## config.mk

```make
export PLATFORM = ihp-sg13g2
export DESIGN_NAME = mux_reg_nx1
export DESIGN_NICKNAME = d
export VERILOG_FILES = /design/src/rtl/mux_reg_nx1.sv
export SDC_FILE = /design/constraint.sdc
export NUM_CORES = 1
export LEC_CHECK = 0
export ABC_AREA = 1
export BUFFER_PORTS_ARGS = -buffer_cell sg13g2_buf_2
export CAP_MARGIN = 0
export CORE_MARGIN = 20
export CORE_UTILIZATION = 40
export CTS_CLUSTER_DIAMETER = 200
export CTS_CLUSTER_SIZE = 7
export DETAILED_ROUTE_END_ITERATION = 8
export PLACE_DENSITY = 0.74
export SETUP_SLACK_MARGIN = 0.05
export SYNTH_ARGS = -nofsm -noshare
export SYNTH_HDL_FRONTEND = slang
export SYNTH_SLANG_ARGS = --single-unit
```

## constraint.sdc

```tcl
create_clock -name clk_i -period 1.54 [get_ports clk_i]
set_clock_uncertainty 0.15 [all_clocks]
set_input_delay 0.077 -clock clk_i [delete_from_list [all_inputs] [get_ports clk_i]]
set_output_delay 0.077 -clock clk_i [all_outputs]
set_load 0.005 [all_outputs]
```

## src/rtl/mux_reg_nx1.sv

```systemverilog
// N-input registered mux with valid/ready on both sides; direct-select or round-robin grant.
// Define MUX_REG_STALL_CNT_EN to add a saturating stall counter output (stall_cnt_o).
module mux_reg_nx1 #(
    parameter  int WIDTH  = 32,
    parameter  int NUM_IN = 4,
    localparam int SEL_W  = $clog2(NUM_IN)
) (
    input  logic                    clk_i,
    input  logic                    reset_i,
    input  logic [NUM_IN*WIDTH-1:0] in_data_i,
    input  logic [NUM_IN-1:0]       in_valid_i,
    output logic [NUM_IN-1:0]       in_ready_o,
    input  logic [SEL_W-1:0]        sel_i,
    input  logic                    mode_i,
    output logic [WIDTH-1:0]        out_data_o,
    output logic [SEL_W-1:0]        out_sel_o,
    output logic                    out_valid_o,
    input  logic                    out_ready_i
`ifdef MUX_REG_STALL_CNT_EN
    ,output logic [15:0]            stall_cnt_o
`endif
);

    logic [WIDTH-1:0]    out_data_q, out_data_d;
    logic [SEL_W-1:0]    out_sel_q, out_sel_d;
    logic                out_valid_q, out_valid_d;
    logic [SEL_W-1:0]    rr_ptr_q, rr_ptr_d;

    logic                grant_vld;
    logic [SEL_W-1:0]    grant;
    logic [2*NUM_IN-1:0] rot_valid;
    logic [WIDTH-1:0]    grant_data;
    logic                can_load;
    logic                xfer;

    assign can_load  = !out_valid_q || out_ready_i;
    // Doubling the valid vector lets the scan from rr_ptr wrap without modulo indexing.
    assign rot_valid = {in_valid_i, in_valid_i} >> rr_ptr_q;

    always_comb begin
        int idx;
        grant_vld = 1'b0;
        grant     = '0;
        idx       = 0;
        if (!mode_i) begin
            for (int i = 0; i < NUM_IN; i++) begin
                if (int'(sel_i) == i && in_valid_i[i]) begin
                    grant_vld = 1'b1;
                    grant     = SEL_W'(i);
                end
            end
        end else begin
            for (int k = 0; k < NUM_IN; k++) begin
                if (!grant_vld && rot_valid[k]) begin
                    grant_vld = 1'b1;
                    idx       = int'(rr_ptr_q) + k;
                    if (idx >= NUM_IN) idx = idx - NUM_IN;
                    grant     = SEL_W'(idx);
                end
            end
        end
    end

    always_comb begin
        grant_data = '0;
        for (int i = 0; i < NUM_IN; i++) begin
            if (int'(grant) == i) grant_data = in_data_i[i*WIDTH +: WIDTH];
        end
    end

    assign xfer = grant_vld && can_load && !reset_i;

    always_comb begin
        in_ready_o = '0;
        for (int i = 0; i < NUM_IN; i++) begin
            in_ready_o[i] = xfer && (int'(grant) == i);
        end
    end

    always_comb begin
        out_data_d  = out_data_q;
        out_sel_d   = out_sel_q;
        out_valid_d = out_valid_q;
        rr_ptr_d    = rr_ptr_q;
        if (xfer) begin
            out_data_d  = grant_data;
            out_sel_d   = grant;
            out_valid_d = 1'b1;
            if (mode_i) begin
                rr_ptr_d = (int'(grant) == NUM_IN - 1) ? '0 : grant + SEL_W'(1);
            end
        end else if (out_valid_q && out_ready_i) begin
            out_valid_d = 1'b0;
        end
    end

    always_ff @(posedge clk_i) begin
        if (reset_i) begin
            out_data_q  <= '0;
            out_sel_q   <= '0;
            out_valid_q <= 1'b0;
            rr_ptr_q    <= '0;
        end else begin
            out_data_q  <= out_data_d;
            out_sel_q   <= out_sel_d;
            out_valid_q <= out_valid_d;
            rr_ptr_q    <= rr_ptr_d;
        end
    end

    assign out_data_o  = out_data_q;
    assign out_sel_o   = out_sel_q;
    assign out_valid_o = out_valid_q;

`ifdef MUX_REG_STALL_CNT_EN
    logic [15:0] stall_cnt_q;

    always_ff @(posedge clk_i) begin
        if (reset_i) begin
            stall_cnt_q <= '0;
        end else if (out_valid_q && !out_ready_i && stall_cnt_q != 16'hFFFF) begin
            stall_cnt_q <= stall_cnt_q + 16'd1;
        end
    end

    assign stall_cnt_o = stall_cnt_q;
`else
    // Base build: handshake only, no stall counter.
`endif

endmodule
```

Word-level counts from Yosys, hierarchy flattened
Cells that the tools add are included.
Widths: inputs -> output; s select.

storage, ports and cells
  logic and storage cells = 78
  output and inout port bits = 39
  input port bits = 138
  register bits after elaboration = 37

operators by class
  reduce and logical (&&, ||, !) cells = 24
  add/subtract/negate cells = 8
  magnitude comparators = 4
  muxes and demuxes = 31
  shift operators = 1
  equal/unequal tests = 6

operators by type and width
  operator             count
  $mux 32              4
  $mux 2               12
  $mux 1               15
  $logic_and 1x1->1    14
  $ge 3x3->1 const B   3
  $eq 2x2->1 const B   4
  $shr 8x2->4          1
  $sub 2x1->2 const B  4
  $add 2x2->3 const B  2
  $logic_not 1->1      5
  $eq 2x1->1 const B   2
  $logic_not 2->1      2
  $add 2x1->3 const B  1
  $ge 2x3->1 const B   1
  $add 2x1->2 const B  1
  $reduce_and 2->1     1
  $reduce_bool 2->1    1
  $logic_or 1x1->1     1

Logic depth before layout (Yosys ltp)
Gate-level depths: netlist (run 1).

  depth in word-level cells = 20
  depth in mapped cells = 18
  depth with buffers taken out = 16

Least setup slack after synthesis (run 1)
Ideal clock, no wire load.

  kind = register to register
  start = register rr_ptr_q[0]
  end = register out_data_q[11] (netlist: out_data_o[11])
  clock period less this slack = 1.509 ns
  setup time = 0.122 ns
  path buffers = 3
  data required time = 1.268 ns
  stages on the path, launching flop included = 15
  slack = 0.031 ns
  arrival = 1.237 ns
  cells stage by stage = dfrbpq_1 > buf_8 > nand2_1 > nand3_1 > nand2_2 > nor3_2 > nor2b_1 > nand3_1 > nand2_2 > buf_4 > nor2_2 > buf_8 > nand2_1 > nor2b_1 > a21oi_2

between the ends
  longest elaborated chain between the ends = 20
  elaborated cells on any way between the ends = 45
  those cells by class = add/sub (7); order compare (4); eq/ne (3); shift (1); mux (21); reduce/logical (9)

RTL lines
  item                      RTL line  text
  start: declaration        27        logic [SEL_W-1:0] rr_ptr_q, rr_ptr_d;
  start signal: assignment  107       rr_ptr_q <= rr_ptr_d;
  $shr 8x2->4               38        assign rot_valid = {in_valid_i, in_valid_i} >> rr_ptr_q;
  $mux 1                    54        if (!grant_vld && rot_valid[k]) begin
  $mux 1                    45        if (!mode_i) begin
  $logic_not 1->1           54
  $logic_and 1x1->1         54
  $mux 1                    54
  $mux 1                    45
  $logic_not 1->1           54
  $logic_and 1x1->1         54
  $mux 1                    54
  $mux 1                    45
  $logic_not 1->1           54
  $logic_and 1x1->1         54
  $mux 2                    54
  $mux 2                    45
  $logic_not 2->1           67        if (int'(grant) == i) grant_data = in_data_i[i*WIDTH +: WIDTH];
  $mux 32 (4 in a row)      67
  end signal: assignment    104       out_data_q <= out_data_d;
  end: declaration          24        logic [WIDTH-1:0] out_data_q, out_data_d;

Parallel ways exist; a longest one is shown, timed or not. The select of a mux whose other input is x is not followed.
A chain may end at the register's enable or synchronous reset.

Worst setup path after layout (run 1)
  start = register rr_ptr_q[0]
  end = register out_data_q[6] (netlist: out_data_o[6])

The elaborated chain is that of the path after synthesis.

==> results of run 1 <==
[stage by stage]
stage | area (um2) | setup TNS (ps) | hold WS, ps
finish | 10080 | -9579 | 5.858
global route | 10080 | -13390 | -0.5011
CTS | 9812 | -6408 | 0.4388
detailed placement | 7755 | -6103 | 75.87
global placement | 7755 | -3361 | 74.53
floorplan | 5607 | 0 | 40.99
[flip-flops by register name, summed over array words and instances (netlist names)]
register / count
out_data_o: 32
out_sel_o: 2
out_valid_o: 1
rr_ptr_q: 2
[cells by family (layout without fill, tap and decap cells)]
family,count (synthesis),after routing,synth area share [%]
xor+xnor,1,1,0.2717
compound gates,70,70,12.91
buf+inv,51,397,8.492
other cells,1,37,0.1359
simple gates,274,274,44.26
flops,37,37,33.93
[worst register-to-register path, stage by stage (launching register included)]
cell and delay, ps:
dfrbpq_2 270, inv_8 50, nand2_2 40, nand3_1 100, nand2_2 80, buf_1 90, nand3_1 70, nand2_1 60
nand2_2 70, nand2_2 40, nand2_2 90, buf_1 100, buf_1 70, buf_1 60, buf_1 70, buf_1 70
nand3_1 40, nand2_1 80, nor2b_2 80, a21oi_2 80
[cells in the mapped netlist]
library cell / n
buf_4: 2
nor2b_1: 53
and2_1: 1
inv_8: 1
nor2_1: 37
inv_2: 2
nand2_2: 13
nand2_1: 55
nand2b_1: 1
a21oi_2: 10
buf_2: 6
o21ai_1: 26
nand3_1: 101
nand4_1: 2
a21oi_1: 34
dfrbpq_1: 37
buf_1: 16
nor3_1: 5
xnor2_1: 1
inv_1: 19
tiehi: 1
nor2_2: 4
nand3b_1: 1
buf_8: 5
nor3_2: 1
[report_power, final]
part | total (mW) | switching, mW | internal (mW)
Sequential | 1.46 | 0.0373 | 1.42
Clock | 0.470 | 0.250 | 0.221
Combinational | 1.42 | 0.636 | 0.787
Total | 3.35 | 0.923 | 2.43
[path summary, 6_finish.rpt]
kind	endpoint	startpoint	cells after the start	slack, ps
max	out_data_o[6]	rr_ptr_q[0]	19	-330
min	out_data_o[29]	in_data_i[93]	5	6
max reg2reg	out_data_o[6]	rr_ptr_q[0]	19	-330
min reg2reg	out_sel_o[1]	out_sel_o[1]	2	170
[per-layer routing]
| layer | vias to the layer above | GRT usage [%] | part of all wire (%) |
|---|---|---|---|
| Metal5 | - | 0 | 0 |
| Metal4 | 0 | 0.6507 | 8.9 |
| Metal3 | 311 | 15.14 | 37 |
| Metal2 | 2051 | 32.75 | 54 |
| Metal1 | 2202 | - | - |
[cell type report]
type,instances,share of cell area (%)
inverter,22,1.404
multi-input combinational,345,33.24
clock buffer,9,1.296
tie,37,2.664
clock inverter,3,0.1620
sequential,37,18.00
timing repair buffer,363,43.23
[what timing repair did]
item | in CTS | in global routing
hold endpoints to repair | 35 | 0
pin swaps | 30 | 18
hold buffers | 68 | 0
setup buffers | 34 | 8
setup endpoints to repair | 41 | 40
gates resized for setup | 82 | 32
==> results.py, run 1 <==
metrics = {
    "floorplan": {
        "core_area_um2": 12630,
        "initial_utilization_pct": 42.30,
        "die-area_um2": 24200,
        "taps": 0,
        "fp.dieW_um": 155.6,
        "rows": 29,
        "num_io_pins": 177,
        "die_h_um": 155.6,
    },
    "cts": {
        "cts_num_sinks": 37,
        "clk_latency_ps": 230,
        "path_clk_slew_ps": 50,
        "htree_levels": 3,
        "clockBufferDepth": 2,
        "numCtsBuffers": 9,
        "cts_tree": "built",
        "cts_root_buf": "buf_4",
    },
    "critical_path": {
        "crit_required_ps": 1500,
        "start_kind": "flip-flop",
        "cp_max_fo": 6,
        "slowest_stage": "dfrbpq_2",
        "arrival_ps": 1830,
        "crit_path_cell_trace": "inv_8 -> nand2_2 -> nand3_1 -> nand2_2 -> buf_1 -> nand3_1 -> nand2_1 -> nand2_2 -> nand2_2 -> nand2_2 -> buf_1 -> buf_1 -> buf_1 -> buf_1 -> buf_1 -> nand3_1 -> nand2_1 -> nor2b_2 -> a21oi_2",
        "cp_top_family": "simple AND/OR/NAND/NOR gates",
        "crit_top_cell": "buf_1",
        "crit_path_end_kind": "flip-flop",
        "max_stage_delay_ps": 270,
        "critPathBufInv": 7,
        "crit_type": "reg2reg",
    },
    "power": {
        "p_leak_nw": 277.4,
        "design_power_total_mw": 3.351,
        "power.density_nw_per_um2": 332.4,
        "ir_drop_mv": 3.746,
    },
    "synth": {
        "yosys_warnings": 1,
        "yosys.area.top_type_share_pct": 33.93,
        "seq_area_frac_synth_pct": 33.93,
        "avgSynthCellArea_um2": 12.31,
        "syn_inst": 434,
        "syn-cell-area_um2": 5342,
        "yosys.area.top_type": "dfrbpq_1",
        "synth.ff_latch_count": 37,
        "yosys-top-cells-area": "dfrbpq_1 34%, nand3_1 17%, nor2b_1 9.0%",
        "synth_cell_types": 25,
    },
    "drt": {
        "metal3_length_um": 8315,
        "avgViaCountPerCell": 5.593,
        "wl_metal4_um": 1991,
        "ant_nets": 0,
        "wl_per_cell_um": 27.48,
        "finalWirelength_um": 22420,
        "vias": 4564,
        "wirelength_metal2_um": 12120,
        "dr.pass1.iters": 4,
        "first_iter_violations": 402,
        "drc": 0,
    },
    "layout": {
        "drive_gt1_share_pct": 42.28,
        "final_util_pct": 79.83,
        "multi_input_comb_area_um2": 3351,
        "n_fill_cell": 462,
        "final_common_cell": "buf_2",
        "antenna_cells": 0,
        "finalNetCount": 953,
        "fin_cells": 816,
        "syn_to_final_growth_pct": 88.72,
        "mostFrequentLayoutCells": "201 x buf_2, 101 x nand3_1, 68 x dlygate4sd3_1",
        "seqCellArea_um2": 1814,
    },
    "outcome": {
        "violations": "setup timing",
        "status": "finished, violations left",
    },
    "placement": {
        "place_congestion": 0.5920,
        "io_buffers": 176,
        "place_inst": 697,
        "dp.final_hpwl_um": 14580,
        "place_ws_ps": -195.1,
    },
    "sta": {
        "drv_fanout": 0,
        "setup_viol": 39,
        "rsz0062_at_grt": "yes",
        "finalCritPeriodShare_pct": 121.1,
        "fin_crit_ps": 1865,
        "setup_slack_ps": -325.3,
        "fmax_mhz": 536.1,
        "drv_slew": 0,
        "tightest_slew_ps": 187.7,
        "slew_headroom_pct": 92.52,
        "hold_violations": 0,
    },
    "grt": {
        "grt_pass1_wl_um": 31100,
        "grt_pass1_vias": 4357,
        "grt_usage_pct": 11.56,
        "grt_overflow": 0,
        "antenna_found_initial": 0,
        "grt_max_degree": 9,
    },
    "min_path": {
        "hp-class": "in2reg",
    },
    "flow_run": {
        "drv_cap": 0,
    },
}
Note: power is estimated with default switching activity, not from simulation.
==> inputs of run 2 (changes only) <==
--- a/config.mk
+++ b/config.mk
@@ -8,12 +8,11 @@
 export ABC_AREA = 1
 export BUFFER_PORTS_ARGS = -buffer_cell sg13g2_buf_2
 export CAP_MARGIN = 0
-export CORE_MARGIN = 20
-export CORE_UTILIZATION = 40
+export CORE_UTILIZATION = 35
 export CTS_CLUSTER_DIAMETER = 200
 export CTS_CLUSTER_SIZE = 7
 export DETAILED_ROUTE_END_ITERATION = 8
-export PLACE_DENSITY = 0.74
+export PLACE_DENSITY = 0.66
 export SETUP_SLACK_MARGIN = 0.05
 export SYNTH_ARGS = -nofsm -noshare
 export SYNTH_HDL_FRONTEND = slang
==> run 2 against run 1 <==
Compared with the run above:
- the run ends with hold timing, setup timing unresolved
- utilization shrank 11 points
- first-iteration DRC count is 9.5% lower
- clock power is essentially flat
- critical path type unchanged
- fmax is 3.1% higher
- sequential cell count unchanged
==> results.py, run 2 (same netlist as run 1, synthesis figures left out) <==
metrics = {
    "outcome": {
        "status": "finished, violations left",
        "violations": "hold timing, setup timing",
    },
    "power": {
        "power.density_nw_per_um2": 324.8,
        "design_power_total_mw": 3.321,
        "clkPwrFrac_pct": 14.2,
        "power.internal_mw": 2.425,
        "p_leak_nw": 390.9,
        "combPwrFrac_pct": 42.0,
        "p_sw_share_pct": 26.96,
        "ir_drop_mv": 7.404,
        "seq_power_share_pct": 43.9,
        "netSwitchingPower_mw": 0.8951,
    },
    "layout": {
        "mostFrequentLayoutCells": "197 x buf_2, 101 x nand3_1, 88 x dlygate4sd3_1",
        "syn_to_final_growth_pct": 91.41,
        "antenna_cells": 0,
        "design_area_um2": 10220,
        "largest_reg_flops": 32,
        "drive_gt1_share_pct": 40.00,
        "final_common_cell": "buf_2",
        "n_fill_cell": 739,
        "finalNetCount": 962,
    },
    "drt": {
        "vias": 4559,
        "dr.pass1.iters": 4,
        "first_iter_violations": 364,
        "ant_nets": 0,
        "drc": 0,
        "finalWirelength_um": 21870,
        "wl_per_cell_um": 26.51,
        "avgViaCountPerCell": 5.526,
    },
    "cts": {
        "numCtsBuffers": 9,
        "clockBufferDepth": 2,
        "cts_root_buf": "buf_4",
        "cts_num_sinks": 37,
        "clk_latency_ps": 230,
        "path_clk_slew_ps": 50,
        "cts_tree": "built",
        "htree_levels": 3,
    },
    "sta": {
        "finalCritPeriodShare_pct": 117.5,
        "fmax_mhz": 552.6,
        "drv_slew": 0,
        "setup_slack_ps": -269.7,
        "rsz0062_at_grt": "yes",
        "fin_crit_ps": 1810,
        "hold_violations": 1,
        "tightest_slew_ps": 200.5,
        "hold_slack_ps": -2.671,
        "slew_headroom_pct": 92.01,
        "fin_tns_setup_ps": -7494,
        "drv_fanout": 0,
        "setup_viol": 40,
    },
    "critical_path": {
        "crit_path_end_kind": "flip-flop",
        "worstSetupStartpoint": "rr_ptr_q[0]",
        "reg2reg_from": "rr_ptr_q[0]",
        "cp_max_fo": 7,
        "arrival_ps": 1760,
        "start_kind": "flip-flop",
        "crit_required_ps": 1490,
        "worstSetupEndpoint": "out_data_o[24]",
        "reg2reg_setup_slack_ps": -270,
        "crit_type": "reg2reg",
        "worstRegToRegCells": 14,
        "rr_endpoint": "out_data_o[24]",
    },
    "grt": {
        "use_metal3_pct": 14.17,
        "grt_pass1_wl_um": 31780,
        "grt_overflow": 0,
        "metal2_usage_pct": 31.40,
        "grt_max_degree": 9,
        "gr-usage-metal4_pct": 1.658,
        "antenna_found_initial": 0,
        "grt_usage_pct": 11.22,
        "globalRoute.busiestLayer": "Metal2",
        "grt_pass1_vias": 4438,
    },
    "placement": {
        "place_congestion": 0.5727,
        "dpl_cell_area_um2": 7760,
        "io_buffers": 176,
        "dp.final_hpwl_um": 14570,
        "place_ws_ps": -379.8,
    },
    "flow_run": {
        "drv_cap": 0,
    },
    "min_path": {
        "hp-class": "in2reg",
    },
    "floorplan": {
        "core_area_um2": 14860,
        "die-area_um2": 25130,
        "fp.dieW_um": 158.5,
        "initial_utilization_pct": 35.94,
        "num_io_pins": 177,
        "taps": 0,
        "die_h_um": 158.5,
        "rows": 32,
    },
}
## run 2: changes by cell type in the layout (fill, tap and decap cells not counted), sizes merged
cell | before | now
buf | 304 | 293
dlygate4sd3 | 68 | 88
## run 2: per-layer routing
layer,up-vias,routed length (um)
Metal1,2224,-
Metal2,2051,11780
Metal3,282,7705
Metal4,2,2373
Metal5,-,5
## run 2: worst min-delay path by stage
stage / from / to / slack (ps) / depth (start not counted)
detailed placement: reset_i / out_sel_o[0] / 100 / 2
global placement: reset_i / out_sel_o[1] / 100 / 2
finish: in_data_i[42] / out_data_o[10] / -3 / 5
global route: in_data_i[15] / out_data_o[15] / -0.8 / 5
CTS: in_data_i[106] / out_data_o[10] / 0.1 / 5
floorplan: reset_i / out_data_o[22] / 40 / 2
## run 2: power by group through the flow
| stage | clock network (mW) | registers [mW] | logic [mW] |
|---|---|---|---|
| detailed placement | 0 | 1.47 | 0.961 |
| global route | 0.521 | 1.46 | 1.50 |
| CTS | 0.481 | 1.46 | 1.20 |
| finish | 0.470 | 1.46 | 1.39 |
| floorplan | 0 | 1.47 | 0.497 |
| global placement | 0 | 1.47 | 0.942 |
## run 2: cell type report
cell class                 instances  area (um2)  share of cell area [%]
inverter                          22       145.2                   1.420
clock buffer                       9       130.6                   1.278
timing repair buffer             372        4585                   44.84
tie                               37       268.5                   2.626
sequential                        37        1816                   17.76
clock inverter                     3       16.33                  0.1597
multi-input combinational        345        3262                   31.91
## run 2: worst max-delay path, cell delays in order (launching register included)
cell and delay (ps):
dfrbpq_2 280, buf_8 110, xnor2_1 150, nor3_2 80
nor2b_1 60, nand3_1 100, nand2_2 70, buf_2 100
buf_8 80, buf_1 60, buf_4 110, nand3_1 110
nand3_1 100, nor2b_2 50, nor2b_1 70
## run 2: per-stage QoR
| stage | util, % | cells |
|---|---|---|
| detailed placement | 52.21 | 695 |
| floorplan | - | 470 |
| global placement | 52.11 | 693 |
| CTS | 65.15 | 804 |
| finish | 68.79 | 825 |
| global route | 68.79 | 825 |
## run 2: timing repair
action | CTS | global route
gates resized for setup | 56 | 56
pin swaps | 8 | 29
hold endpoints to repair | 35 | 1
setup buffers | 11 | 20
endpoints found under the setup margin | 41 | 41
hold buffers | 87 | 1
==> inputs of run 3 (changes only) <==
--- a/config.mk
+++ b/config.mk
@@ -13,6 +13,7 @@
 export CTS_CLUSTER_SIZE = 7
 export DETAILED_ROUTE_END_ITERATION = 8
 export PLACE_DENSITY = 0.66
+export RECOVER_POWER = 25
 export SETUP_SLACK_MARGIN = 0.05
 export SYNTH_ARGS = -nofsm -noshare
 export SYNTH_HDL_FRONTEND = slang
==> run 3 against run 2 <==
Compared with the run above:
- the run still ends with hold timing, setup timing unresolved
- fmax decreased by 0.16%
- cell count unchanged
- via count decreased by 0.15%
- worst hold slack about the same
- sequential share of layout area about the same
- register-to-register slack about the same
- global-route usage unchanged
- critical endpoint unchanged
- largest power group unchanged
==> results.py, run 3 (same netlist as run 1, synthesis figures left out) <==
metrics = {
    "outcome": {
        "status": "finished, violations left",
        "violations": "hold timing, setup timing",
    },
    "grt": {
        "grt_pass1_vias": 4438,
        "grt_overflow": 0,
        "grt_usage_pct": 11.22,
        "antenna_found_initial": 0,
        "grt_pass1_wl_um": 31780,
        "grt_max_degree": 9,
    },
    "power": {
        "power.density_nw_per_um2": 324.9,
        "p_leak_nw": 390.2,
        "ir_drop_mv": 7.418,
    },
    "drt": {
        "dr.pass1.iters": 4,
        "wirelength_metal2_um": 11920,
        "wl_per_cell_um": 26.52,
        "first_iter_violations": 344,
        "vias": 4552,
        "drc": 0,
        "finalWirelength_um": 21880,
        "metal3_length_um": 7753,
        "ant_nets": 0,
        "avgViaCountPerCell": 5.518,
        "wl_metal4_um": 2206,
    },
    "cts": {
        "cts_root_buf": "buf_4",
        "cts_tree": "built",
        "clockBufferDepth": 2,
        "path_clk_slew_ps": 50,
        "clk_latency_ps": 230,
        "cts_num_sinks": 37,
        "htree_levels": 3,
        "numCtsBuffers": 9,
    },
    "placement": {
        "dp.final_hpwl_um": 14570,
        "place_inst": 695,
        "io_buffers": 176,
        "place_congestion": 0.5727,
    },
    "layout": {
        "final_util_pct": 68.69,
        "fin_cells": 825,
        "drive_gt1_share_pct": 39.03,
        "largest_reg_flops": 32,
        "finalNetCount": 962,
        "final_common_cell": "buf_2",
        "syn_to_final_growth_pct": 91.13,
        "antenna_cells": 0,
        "mostFrequentLayoutCells": "189 x buf_2, 101 x nand3_1, 88 x dlygate4sd3_1",
    },
    "floorplan": {
        "die-area_um2": 25130,
        "rows": 32,
        "fp.dieW_um": 158.5,
        "initial_utilization_pct": 35.94,
        "die_h_um": 158.5,
        "num_io_pins": 177,
        "taps": 0,
        "core_area_um2": 14860,
    },
    "sta": {
        "drv_fanout": 0,
        "hold_slack_ps": -3.094,
        "tightest_slew_ps": 199.6,
        "slew_headroom_pct": 92.04,
        "setup_viol": 40,
        "finalCritPeriodShare_pct": 117.7,
        "fin_crit_ps": 1813,
        "setup_slack_ps": -272.6,
        "fmax_mhz": 551.7,
        "fin_tns_setup_ps": -7514,
        "hold_violations": 1,
        "drv_slew": 0,
        "rsz0062_at_grt": "yes",
    },
    "critical_path": {
        "crit_required_ps": 1490,
        "cp_max_fo": 7,
        "crit_path_end_kind": "flip-flop",
        "start_kind": "flip-flop",
        "arrival_ps": 1770,
        "crit_type": "reg2reg",
    },
    "flow_run": {
        "drv_cap": 0,
    },
    "min_path": {
        "hp-class": "in2reg",
    },
}
-- run 3: repair_timing --
| action | CTS | global route |
|---|---|---|
| hold buffers | 87 | 1 |
| hold endpoints to repair | 35 | 1 |
| resized for setup | 56 | 56 |
| setup buffers | 11 | 20 |
| pin swaps | 8 | 29 |
| endpoints found under the setup margin | 41 | 41 |
-- run 3: cell type report --
class / instances / area, um2
tie cells: 37 / 268.5
clock inverters: 3 / 16.33
flip-flops and latches: 37 / 1816
inverters: 22 / 145.2
fillers: 745 / 4654
multi-input cells: 345 / 3262
repair buffers: 372 / 4570
clock buffers: 9 / 130.6
-- run 3: path summary, 6_finish.rpt --
kind	start	to	slack (ps)	cells past startpoint
setup / recovery	rr_ptr_q[0]	out_data_o[24]	-270	14
hold / removal	in_data_i[42]	out_data_o[10]	-3	5
setup reg to reg	rr_ptr_q[0]	out_data_o[24]	-270	14
hold reg to reg	out_sel_o[1]	out_sel_o[1]	160	2
-- run 3: routing by layer --
metal	vias up	part of all wire (%)	GRT usage, %
Metal5	-	0	0
Metal4	0	10	1.658
Metal3	255	35	14.17
Metal2	2073	54	31.40
Metal1	2224	-	-
-- run 3: worst max-delay path: stages (launching register included) --
cell	delay [ps]
dfrbpq_2	280
buf_8	110
xnor2_1	150
nor3_2	80
nor2b_1	60
nand3_1	100
nand2_2	70
buf_2	100
buf_8	80
buf_1	60
buf_4	110
nand3_1	110
nand3_1	100
nor2b_2	50
nor2b_1	70
-- run 3: per-stage QoR --
stage / total power, mW / area (um2) / setup slack [ps]
6_report: 3.317 / 10210 / -272.6
2_1_floorplan: 1.963 / 5607 / 34.73
3_5_place_dp: 2.432 / 7760 / -379.8
3_3_place_gp: 2.410 / 7746 / -171.4
4_1_cts: 3.143 / 9683 / -161.6
5_1_grt: 3.482 / 10210 / -391.1
-- run 3: report_power, final --
group          total, mW  switching [mW]  internal [mW]
Sequential          1.46          0.0368           1.42
Combinational       1.39           0.609          0.780
Clock              0.470           0.249          0.220
Total               3.32           0.895           2.42
